**config.mk**
```make
export PLATFORM = ihp-sg13g2
export DESIGN_NAME = instr_fetch
export DESIGN_NICKNAME = d
export VERILOG_FILES = /design/src/rtl/instr_fetch.sv
export SDC_FILE = /design/constraint.sdc
export NUM_CORES = 1
export LEC_CHECK = 0
export ABC_AREA = 1
export BUFFER_PORTS_ARGS = -buffer_cell sg13g2_buf_2
export CORE_UTILIZATION = 54
export CTS_BUF_LIST = sg13g2_buf_8
export CTS_CLUSTER_SIZE = 5
export DETAILED_ROUTE_END_ITERATION = 12
export HOLD_SLACK_MARGIN = 0.15
export PLACE_DENSITY_LB_ADDON = 0.15
export SLEW_MARGIN = 10
export SYNTH_ARGS = -nofsm -noshare
export SYNTH_HDL_FRONTEND = slang
export SYNTH_SLANG_ARGS = --single-unit
```
**constraint.sdc**
```tcl
create_clock -name clk -period 0.95 [get_ports clk]
set_input_delay 0.1425 -clock clk [delete_from_list [all_inputs] [get_ports clk]]
set_output_delay 0.1425 -clock clk [all_outputs]
set_load 0.05 [all_outputs]
```
**src/rtl/instr_fetch.sv**
```systemverilog
// Instruction fetch stage: issues sequential ROM reads, buffers the returned
// instructions in a small prefetch FIFO and hands them to the core through a
// valid/ready handshake. A redirect from the core flushes buffered and
// in-flight fetches and restarts fetching at the new address.
module instr_fetch #(
  parameter int ADDR_W = 8,
  parameter int DATA_W = 8,
  parameter int DEPTH  = 4
) (
  input  logic              clk,
  input  logic              reset,
  output logic              mem_req,
  output logic [ADDR_W-1:0] mem_addr,
  input  logic [DATA_W-1:0] mem_rdata,
  output logic [DATA_W-1:0] ir,
  output logic [ADDR_W-1:0] ir_pc,
  output logic              ir_valid,
  input  logic              ir_ready,
  input  logic              redirect,
  input  logic [ADDR_W-1:0] redirect_pc,
  output logic [ADDR_W-1:0] fetch_pc
);

  localparam int PTR_W = $clog2(DEPTH);
  localparam int CNT_W = PTR_W + 1;

  logic [ADDR_W-1:0] fetch_pc_r;
  logic [CNT_W-1:0]  count_r;
  logic              inflight_r;
  logic [ADDR_W-1:0] inflight_pc_r;
  logic [PTR_W-1:0]  head_r;
  logic [PTR_W-1:0]  tail_r;
  logic [DATA_W-1:0] data_mem_r [DEPTH];
  logic [ADDR_W-1:0] pc_mem_r   [DEPTH];

  logic [CNT_W-1:0]  occupancy_s;
  logic              issue_s;
  logic              push_s;
  logic              pop_s;
  logic              head_valid_s;

  // Issue / push / pop decisions; a redirect suppresses all three so that
  // nothing fetched before it can reach the FIFO or be consumed.
  always_comb begin
    occupancy_s  = count_r + CNT_W'(inflight_r);
    head_valid_s = (count_r != CNT_W'(0));
    issue_s      = !reset && !redirect && (occupancy_s < CNT_W'(DEPTH));
    push_s       = inflight_r && !redirect;
    pop_s        = head_valid_s && ir_ready && !redirect;
  end

  // Control state: fetch PC, in-flight tracking, FIFO pointers and fill level.
  always_ff @(posedge clk) begin
    if (reset) begin
      fetch_pc_r    <= '0;
      count_r       <= '0;
      inflight_r    <= 1'b0;
      inflight_pc_r <= '0;
      head_r        <= '0;
      tail_r        <= '0;
    end else if (redirect) begin
      fetch_pc_r    <= redirect_pc;
      count_r       <= '0;
      inflight_r    <= 1'b0;
      head_r        <= '0;
      tail_r        <= '0;
    end else begin
      if (issue_s) begin
        fetch_pc_r    <= fetch_pc_r + ADDR_W'(1);
        inflight_pc_r <= fetch_pc_r;
      end
      inflight_r <= issue_s;
      if (push_s) begin
        tail_r <= tail_r + PTR_W'(1);
      end
      if (pop_s) begin
        head_r <= head_r + PTR_W'(1);
      end
      count_r <= count_r + CNT_W'(push_s) - CNT_W'(pop_s);
    end
  end

  // FIFO storage: the ROM response and the address it was fetched from.
  always_ff @(posedge clk) begin
    if (!reset && push_s) begin
      data_mem_r[tail_r] <= mem_rdata;
      pc_mem_r[tail_r]   <= inflight_pc_r;
    end
  end

  // Outputs: head of FIFO shown directly from storage, zeroed when not valid.
  always_comb begin
    mem_req  = issue_s;
    mem_addr = fetch_pc_r;
    fetch_pc = fetch_pc_r;
    ir_valid = head_valid_s && !reset;
    if (ir_valid) begin
      ir    = data_mem_r[head_r];
      ir_pc = pc_mem_r[head_r];
    end else begin
      ir    = '0;
      ir_pc = '0;
    end
  end

endmodule

```
* Word-level counts from Yosys, hierarchy flattened
Memory sizes are Yosys's and may differ from the RTL's. A register that Yosys moved wholly into a read port is not among the register bits.
Index checks and enable logic that the tools add are counted.
** Word-level totals
- Flip-flop bits (word level) :: 24
- Memory bits (writable) :: 64
- Bits of input ports :: 20
- Output and inout bits :: 34
- Logic and storage cells :: 39
- Memories :: 2
** Cells by class
- $add $sub $neg :: 6
- Magnitude comparators :: 1
- Muxes and demuxes :: 10
- Bitwise gates (word level) :: 1
- Reductions and logical operators :: 13
** Memory list
- data_mem_r :: depth 4, width 8, rd ports 1, clocked after memory_dff 1, write ports 1, RTL line 33 : logic [DATA_W-1:0] data_mem_r [DEPTH];
- pc_mem_r :: depth 4, width 8, rd ports 1, clocked after memory_dff 1, write ports 1, RTL line 34 : logic [ADDR_W-1:0] pc_mem_r [DEPTH];
** Operator list (count)
- $mux W8 :: 4
- $add A8 B1 Y8 const B :: 1
- $mux W2 :: 4
- $logic_and A1 B1 Y1 :: 7
- $add A3 B1 Y3 :: 2
- $add A2 B1 Y2 const B :: 2
- $lt A3 B3 Y1 const B :: 1
- $reduce_bool A3 Y1 :: 1
- $sub A3 B1 Y3 :: 1
- $logic_not A1 Y1 :: 2
- $mux W1 :: 2
- $reduce_and A2 Y1 :: 1
- $reduce_bool A2 Y1 :: 1
- $reduce_or A2 Y1 :: 1
- $not A1 Y1 :: 1

* Logic depth before layout (Yosys ltp)
Gate-level depths: netlist (run 1).
- Depth in word-level cells :: 5
- Depth in mapped cells :: 9
- Depth with buffers taken out :: 9

* Worst setup path after synthesis (run 1)
Ideal clock, no wire load.
- Path type :: register to register
- From :: reg fetch_pc_r[1], in the netlist fetch_pc[1]
- To :: reg fetch_pc_r[7], in the netlist fetch_pc[7]
- Library setup time :: 0.123 ns
- Arrival :: 1.040 ns
- Data required time :: 0.827 ns
- Path slack :: -0.213 ns
- Cell stages (with the launch flop) :: 7
- Buffers on the path :: 0
- Period minus slack after synthesis :: 1.163 ns
- Cells stage by stage :: dfrbpq_1 nand3_1 nor2b_2 nand4_1 a21oi_2 o21ai_1 a21oi_1
** On the way
- Longest elaborated chain between the ends :: 3
** Ends and longest elaborated chain
- start: declaration :: RTL line 27 : logic [ADDR_W-1:0] fetch_pc_r;
- start signal: assignment :: RTL line 62 : fetch_pc_r <= redirect_pc;
- start signal: assignment :: RTL line 69 : fetch_pc_r <= fetch_pc_r + ADDR_W'(1);
- $add A8 B1 Y8 :: RTL line 69
- $mux W8 :: RTL line 68 : if (issue_s) begin
- $mux W8 :: RTL line 61 : end else if (redirect) begin
Every way passes these cells. The select of a mux whose other input is x is not followed.
A chain may end at the register's enable or synchronous reset.

==> results.yml, run 1 <==
detailed_routing:
  via_per_inst: 5.27
  route.vias.total: 3967
  drtIter0Drc: 174
  drc: 0
  ant_nets: 0
  wire_per_inst_um: 22.0
  firstDrtPassIters: 4
  drt_wl_total_mm: 16.6
placed_design:
  dp_hpwl_mm: 10.9
  dp_slack_ns: -0.0746
  gp_congestion: 0.534
  portBuffers: 53
worst_setup_path:
  cp_cell_sequence: "inv_4 > buf_8 > buf_4 > a21oi_1 > o21ai_1 > a21oi_2 > buf_8"
  critical_path_class: "flip-flop to output port"
  crit_top_cell: "buf_8"
  critPathCaptureType: "output port"
  path_max_fanout: 8
  critPathLaunchType: "flip-flop"
  cpLargestDelayFamily: "buffers and inverters"
  max_stage_delay_ns: 0.20
  cp_num_buf_inv: 4
  worstPathArrival_ns: 1.02
  slowest_stage: "dfrbpq_2"
  worst_ep_required_time_ns: 0.81
sta:
  finalSetupViolCount: 100
  period_minus_slack_ns: 1.16
  setup_slack_ns: -0.209
  final_min_period_over_clock_period: 1.22
  fin_skew_ns: 0.00311
  drv_slew: 0
  fanout_violations: 1
  finalHoldViolations: 0
  hold_slack_ns: 0.159
  max-slew-margin-rel: 0.891
  rsz0062_at_grt: "yes"
  max_freq_ghz: 0.863
  worst_pin_slew_ns: 0.273
finish:
  final_nets: 761
  area_delta_synth_final_pct: 47.4
  num_antenna_cells: 0
  fill_cells: 533
  layout-drive-gt1-share: 0.317
synth:
  yosysSeqAreaShare: 0.537
  synth_most_common_cell: "o21ai_1"
  synthesis.area_um2: 8200
  synth.area.top_cells: "dfrbpq_1 54%, o21ai_1 10%, nand2_1 7.1%"
  ys_types: 28
  avgSynthCellArea_um2: 16.2
  synth_ff_type: "dfrbpq_1"
  ys_ff_latch: 90
  yosys-top-cells-count: "93 x o21ai_1, 90 x dfrbpq_1, 80 x nand2_1"
  synth_area_leader_cell: "dfrbpq_1"
  synthCells: 507
  ys_warn_count: 1
  netlist.area_leader.share: 0.537
floorplanning:
  die-area_um2: 25000
  dieHeight_um: 158
  start_util: 0.552
  row_count: 32
  nWellTaps: 0
  ioPinCount: 54
  core-area_um2: 14900
  chipWidth_um: 158
run_status:
  violations: "max-fanout violations, negative setup slack"
  status: "complete, but fails checks"
power:
  power_density_nw_per_um2: 705
  p_leak_uw: 0.294
  ir_drop_mv: 9.83
global_route:
  grt_max_degree: 17
  metal4_usage: 0.00238
  grt_pass1_wl_mm: 24.6
  use_metal3: 0.117
  top_usage_layer: "Metal2"
  antenna_found_initial: 0
  grt_remaining_overflow: 0
  metal2_usage: 0.237
  grt_pass1_vias: 3906
  grt_use_total: 0.0856
clock_network:
  cts_sinks: 90
  clk_latency_ns: 0.23
  cts_tree: "built"
  cts_root_buffer: "buf_8"
  clk_pin_slew_ns: 0.03
  clk_path_buf_depth: 2
  cts_inserted_buffers: 17
  cts_htree_levels: 4
flow_run:
  cap_violations: 0
hold_path:
  hold_path.class: "input port to flip-flop"
==> cells by family after synthesis <==
logic type,share of synthesized area
other,0.000885
DFF,0.537
buffers and inverters,0.110
AOI/OAI and AO/OA,0.170
xor gates and xnor gates,0.0124
and+or+nand+nor,0.170
==> worst register-to-register path, delay by kind of cell (launching register included) <==
family                 cells  stage delay (ns)
buffers and inverters      5             0.34
and+or+nand+nor            4             0.31
DFF                        1             0.21
AOI/OAI and AO/OA          2             0.15
==> layer usage <==
layer,wire [um],part of all wire
Metal3,6190,0.37
Metal4,593,0.036
Metal5,0,0
Metal2,9770,0.59
==> layout make-up <==
class                           instances  area, um^2  share of cell area
Clock inverter                         14        76.2             0.00630
Sequential cell                        90        4420               0.365
Tie cell                               90         653              0.0540
Clock buffer                           17         401              0.0331
Inverter                               51         354              0.0292
Timing Repair Buffer                  165        2990               0.247
Multi-Input combinational cell        326        3200               0.264
==> placed cells by master (no fill, tap or decap), types with 7 or more instances in the layout <==
master and instances:
dfrbpq_1 84, buf_16 21, nand2_2 28, buf_8 65, buf_4 7, a21oi_2 35
nand2b_1 33, tiehi 90, dlygate4sd3_1 8, inv_1 51, nand3_1 24, buf_1 32
buf_2 49, o21ai_1 93, nand2_1 56, a21oi_1 19
==> final timing paths <==
check                                   from  slack [ns]                          to  cells past startpoint
hold / removal                  mem_rdata[3]        0.16  data_mem_r[0][3]$_DFFE_PP_                      3
setup reg to reg       count_r[1]$_SDFF_PP0_       -0.20    fetch_pc[3]$_SDFFE_PP0P_                     11
setup / recovery                   flip-flop       -0.21                       ir[5]                      7
hold reg to reg   data_mem_r[0][5]$_DFFE_PP_        0.28  data_mem_r[0][5]$_DFFE_PP_                      2
==> per-stage QoR <==
| stage | TNS, ns | total power [uW] | area (um^2) | instances | utilization |
|---|---|---|---|---|---|
| after floorplan | -0.194 | 5920 | 9010 | 596 | - |
| after global placement | -1.56 | 6050 | 9680 | 685 | 0.651 |
| after detailed placement | -3.76 | 6060 | 9680 | 685 | 0.651 |
| after CTS | -3.82 | 8470 | 11000 | 738 | 0.742 |
| after global routing | -18.53 | 8790 | 12100 | 753 | 0.814 |
| final | -10.71 | 8530 | 12100 | 753 | 0.814 |
==> sequential cells by signal, indices dropped and copies added (netlist names), named ones only <==
| signal | count |
|---|---|
| data_mem_r | 32 |
| fetch_pc | 8 |
| count_r | 3 |
| pc_mem_r | 32 |
| inflight_r | 1 |
| head_r | 2 |
| inflight_pc_r | 8 |
| tail_r | 2 |
==> where the power goes <==
group | internal (uW) | switching, uW
sequential | 5380 | 66.1
clock | 1350 | 980
combinational | 333 | 425
==> timing repair <==
| item | in CTS | in global routing |
|---|---|---|
| pin swaps | 26 | 27 |
| setup buffers | 14 | 17 |
| setup endpoints to repair | 31 | 105 |
| resized for setup | 88 | 106 |
| hold buffers | 8 | 0 |
| endpoints found under the hold margin | 8 | 0 |
Note: power is estimated with default switching activity, not from simulation.
==> run 2, diff against run 1 <==
--- a/config.mk
+++ b/config.mk
@@ -9,10 +9,12 @@
 export BUFFER_PORTS_ARGS = -buffer_cell sg13g2_buf_2
 export CORE_UTILIZATION = 54
 export CTS_BUF_LIST = sg13g2_buf_8
+export CTS_CLUSTER_DIAMETER = 80
 export CTS_CLUSTER_SIZE = 5
 export DETAILED_ROUTE_END_ITERATION = 12
 export HOLD_SLACK_MARGIN = 0.15
 export PLACE_DENSITY_LB_ADDON = 0.15
+export RECOVER_POWER = 25
 export SLEW_MARGIN = 10
 export SYNTH_ARGS = -nofsm -noshare
 export SYNTH_HDL_FRONTEND = slang
==> results.yml, run 2 (synthesis gave the netlist of run 1 again) <==
worst_setup_path:
  reg2reg_from: "inflight_r$_SDFF_PP0_"
  slowest_stage: "dfrbpq_1"
  path_max_fanout: 5
  cpLargestDelayFamily: "buffers and inverters"
  worst_ep_required_time_ns: 1.05
  cp_num_buf_inv: 5
  crit_top_cell: "nand2_2"
  timing.reg2reg.setup_slack_ns: -0.21
  critPathCaptureType: "flip-flop"
  critPathLaunch: "inflight_r$_SDFF_PP0_"
  worstRegToRegCells: 11
  r2r_end: "fetch_pc[3]$_SDFFE_PP0P_"
  critPathLaunchType: "flip-flop"
  critical_path_class: "flip-flop to flip-flop"
  worstPathArrival_ns: 1.26
  cp_cell_sequence: "inv_1 > nor3_2 > a21oi_2 > nand2_2 > buf_2 > buf_8 > nand2_2 > buf_2 > inv_4 > nand2_2 > a21oi_2"
  max_stage_delay_ns: 0.17
global_route:
  metal2_usage: 0.237
  grt_pass1_wl_mm: 24.6
  antenna_found_initial: 0
  grt_pass1_vias: 3906
  grt_use_total: 0.0856
  grt_remaining_overflow: 0
  use_metal3: 0.117
  metal4_usage: 0.00238
  top_usage_layer: "Metal2"
  grt_max_degree: 17
hold_path:
  hold_path_startpoint: "mem_rdata[3]"
  hold_depth: 3
  min_to: "data_mem_r[0][3]$_DFFE_PP_"
  hold_path.class: "input port to flip-flop"
placed_design:
  portBuffers: 53
  gp_congestion: 0.534
  dp_hpwl_mm: 10.9
clock_network:
  clk_latency_ns: 0.23
  clk_path_buf_depth: 2
  cts_inserted_buffers: 17
  cts_root_buffer: "buf_8"
  cts_tree: "built"
  cts_htree_levels: 4
  cts_sinks: 90
  clk_pin_slew_ns: 0.03
floorplanning:
  chipWidth_um: 158
  row_count: 32
  ioPinCount: 54
  dieHeight_um: 158
  start_util: 0.552
  die-area_um2: 25000
  core-area_um2: 14900
  nWellTaps: 0
detailed_routing:
  wire_per_inst_um: 22.0
  firstDrtPassIters: 4
  drc: 0
  route.vias.total: 3969
  drt_wl_total_mm: 16.6
  drtIter0Drc: 173
  ant_nets: 0
  via_per_inst: 5.27
sta:
  fin_skew_ns: 0.00338
  final_min_period_over_clock_period: 1.22
  drv_slew: 0
  worst_pin_slew_ns: 0.273
  setup_slack_ns: -0.211
  tns_ns: -12.56
  hold_slack_ns: 0.159
  max_freq_ghz: 0.861
  max-slew-margin-rel: 0.891
  finalSetupViolCount: 103
  finalHoldViolations: 0
  rsz0062_at_grt: "yes"
  period_minus_slack_ns: 1.16
  fanout_violations: 1
power:
  power_density_nw_per_um2: 705
  ir_drop_mv: 9.83
  p_leak_uw: 0.293
finish:
  area_delta_synth_final_pct: 47.3
  final_nets: 761
  top_regs: "data_mem_r x32, pc_mem_r x32"
  layout-drive-gt1-share: 0.312
  final_cell_mix: "93 x o21ai_1, 90 x tiehi, 84 x dfrbpq_1, 65 x buf_8, 56 x nand2_1"
  final_core_util: 0.813
  mostFrequentLayoutCell: "o21ai_1"
  fill_cells: 535
  num_antenna_cells: 0
run_status:
  violations: "max-fanout violations, negative setup slack"
  status: "complete, but fails checks"
flow_run:
  cap_violations: 0
-- run 2: cell types whose count changed in the layout (fill, tap and decap cells not counted) --
cell	change
inv_1	+1
buf_1	+3
inv_2	-1
buf_2	-3
-- run 2: stage by stage --
stage,setup WS (ns),total power (uW),cell area [um^2],std cells
floorplan,-0.0924,5920,9010,596
global placement,-0.0397,6050,9680,685
detailed placement,-0.0746,6060,9680,685
CTS,-0.231,8470,11000,738
global route,-0.296,8780,12100,753
finish,-0.211,8530,12100,753
-- run 2: layer usage --
metal | wire length [um] | vias up | part of all wire
Metal1 | - | 2120 | -
Metal2 | 9730 | 1752 | 0.59
Metal3 | 6200 | 97 | 0.37
Metal4 | 620 | 0 | 0.037
Metal5 | 0 | - | 0
-- run 2: how the worst max path moves through the flow --
stage | cells past startpoint | end | slack, ns
finish | 11 | fetch_pc[3]$_SDFFE_PP0P_ | -0.21
global route | 7 | ir[5] | -0.30
CTS | 7 | ir_pc[1] | -0.23
detailed placement | 8 | data_mem_r[3][6]$_DFFE_PP_ | -0.07
global placement | 9 | pc_mem_r[3][4]$_DFFE_PP_ | -0.04
floorplan | 6 | fetch_pc[7]$_SDFFE_PP0P_ | -0.09
-- run 2: layout make-up --
class                   count  area, um^2  area share
flip-flops and latches     90        4420       0.366
multi-input cells         326        3200       0.265
repair buffers            165        2990       0.247
tie cells                  90         653      0.0540
clock buffers              17         401      0.0332
inverters                  51         352      0.0291
clock inverters            14        76.2     0.00630
-- run 2: worst reg2reg max path: stages, from the launching register on --
cell and delay, ns:
dfrbpq_1 0.17, inv_1 0.07, nor3_2 0.14, a21oi_2 0.09
nand2_2 0.05, buf_2 0.08, buf_8 0.08, nand2_2 0.08
buf_2 0.10, inv_4 0.05, nand2_2 0.06, a21oi_2 0.06
-- run 2: power by group --
group,total [uW],internal (uW),switching [uW]
logic,756,331,424
registers,5440,5380,65.6
clock network,2330,1350,980
total,8530,7060,1470
-- run 2: timing repair --
| item | 4_1_cts | 5_1_grt |
|---|---|---|
| setup buffers | 14 | 17 |
| resized for setup | 88 | 106 |
| hold endpoints to repair | 8 | 0 |
| hold buffers | 8 | 0 |
| endpoints found under the setup margin | 31 | 105 |
| pin swaps | 26 | 27 |
==> run 3, diff against run 2 <==
--- a/config.mk
+++ b/config.mk
@@ -19,3 +19,4 @@
 export SYNTH_ARGS = -nofsm -noshare
 export SYNTH_HDL_FRONTEND = slang
 export SYNTH_SLANG_ARGS = --single-unit
+export TNS_END_PERCENT = 5
==> results.yml, run 3 (synthesis gave the netlist of run 1 again) <==
run_status:
  status: "complete, but fails checks"
  violations: "max-fanout violations, negative setup slack"
worst_setup_path:
  critPathCaptureType: "output port"
  slowest_stage: "dfrbpq_2"
  max_stage_delay_ns: 0.21
  critPathLaunchType: "flip-flop"
  critical_path_class: "flip-flop to output port"
  worst_ep_required_time_ns: 0.81
  reg2reg_from: "count_r[1]$_SDFF_PP0_"
  cp_num_buf_inv: 4
  path_max_fanout: 8
  cp_cell_sequence: "inv_4 > buf_16 > buf_16 > a21oi_1 > o21ai_1 > a21oi_2 > buf_8"
  worstPathArrival_ns: 1.00
  cp.depth: 7
  worstRegToRegCells: 9
  cpLargestDelayFamily: "buffers and inverters"
  crit_top_cell: "buf_16"
sta:
  period_minus_slack_ns: 1.15
  worst_pin_slew_ns: 0.229
  fin_skew_ns: 0.00420
  rsz0062_at_grt: "yes"
  max-slew-margin-rel: 0.909
  fanout_violations: 1
  finalHoldViolations: 0
  max_freq_ghz: 0.873
  final_min_period_over_clock_period: 1.21
  drv_slew: 0
  finalSetupViolCount: 37
  setup_slack_ns: -0.196
floorplanning:
  core-area_um2: 14900
  die-area_um2: 25000
  ioPinCount: 54
  chipWidth_um: 158
  dieHeight_um: 158
  row_count: 32
  nWellTaps: 0
  start_util: 0.552
flow_run:
  cap_violations: 0
hold_path:
  hold_depth: 3
  hold_path_startpoint: "mem_rdata[6]"
  hold_path.class: "input port to flip-flop"
detailed_routing:
  route.vias.total: 3882
  routed-wl-metal3_mm: 5.95
  metal4_wirelength_um: 234
  ant_nets: 0
  drtIter0Drc: 228
  wl_metal2_mm: 8.24
  drt_wl_total_mm: 14.4
  firstDrtPassIters: 4
  wire_per_inst_um: 19.4
  via_per_inst: 5.21
  drc: 0
clock_network:
  clk_pin_slew_ns: 0.03
  clk_path_buf_depth: 2
  cts_sinks: 90
  cts_htree_levels: 4
  cts_root_buffer: "buf_8"
  cts_inserted_buffers: 17
  cts_tree: "built"
  clk_latency_ns: 0.23
global_route:
  antenna_found_initial: 0
  grt_use_total: 0.0821
  grt_pass1_vias: 3987
  grt_remaining_overflow: 0
  grt_max_degree: 17
  grt_pass1_wl_mm: 23.7
finish:
  top_regs: "data_mem_r x32, pc_mem_r x32"
  mostFrequentLayoutCell: "o21ai_1"
  num_antenna_cells: 0
  multi_input_area_um2: 3060
  layout.area.seq_um2: 4420
  final_core_util: 0.747
  fill_cells: 656
  area_delta_synth_final_pct: 35.3
  final_cell_mix: "93 x o21ai_1, 90 x tiehi, 84 x dfrbpq_1, 74 x nand2_1, 55 x inv_1"
  layout-drive-gt1-share: 0.251
  final_nets: 752
power:
  p_leak_uw: 0.320
  ir_drop_mv: 11.2
  power_density_nw_per_um2: 758
placed_design:
  dp_hpwl_mm: 10.9
  gp_congestion: 0.541
  dp_slack_ns: -0.100
  portBuffers: 53
[run 3: cell types whose count changed in the layout (fill, tap and decap cells not counted), sizes merged]
cell / change
dlygate4sd3: +2
buf: -11
inv: +1
[run 3: layer usage]
metal / track usage / vias to the layer above / part of all wire
Metal1: - / 2093 / -
Metal3: 0.121 / 55 / 0.41
Metal5: 0 / - / 0
Metal4: 0 / 0 / 0.016
Metal2: 0.218 / 1734 / 0.57
[run 3: path summary, 6_finish.rpt]
path	slack (ns)	end
max reg2reg	-0.07	count_r[2]$_SDFF_PP0_
min reg2reg	0.29	pc_mem_r[1][0]$_DFFE_PP_
min	0.17	data_mem_r[2][6]$_DFFE_PP_
max	-0.20	ir_pc[7]
[run 3: cell type report]
| type | instances | share of cell area |
|---|---|---|
| Sequential cell | 90 | 0.398 |
| Clock inverter | 15 | 0.00735 |
| Multi-Input combinational cell | 326 | 0.276 |
| Clock buffer | 17 | 0.0361 |
| Tie cell | 90 | 0.0588 |
| Timing Repair Buffer | 156 | 0.195 |
| Inverter | 51 | 0.0284 |
[run 3: worst min-delay path: cells and delay by family]
| family | cells | cell delay (ns) |
|---|---|---|
| buf+inv | 2 | 0.14 |
| compound gates | 1 | 0.08 |
[run 3: timing repair]
action	CTS	global route
gates resized for setup	73	20
endpoints found under the hold margin	14	1
setup endpoints to repair	78	103
hold buffers	9	1
pin swaps	20	9
setup buffers	2	0
[run 3: where the power goes]
group | total, uW | internal [uW] | switching (uW)
clock | 2330 | 1350 | 981
sequential | 5440 | 5380 | 63.5
combinational | 646 | 257 | 389
total | 8420 | 6980 | 1430
[run 3: metrics by stage]
step	cells	total power [uW]	hold slack (ns)	TNS, ns	cell area [um^2]
CTS	744	8460	0.150	-4.03	11000
detailed placement	701	6070	0.279	-5.52	9830
floorplan	596	5910	0.265	-1.59	8940
finish	745	8420	0.166	-3.26	11100
global placement	701	6050	0.273	-3.58	9830
global route	745	8710	0.158	-9.97	11100
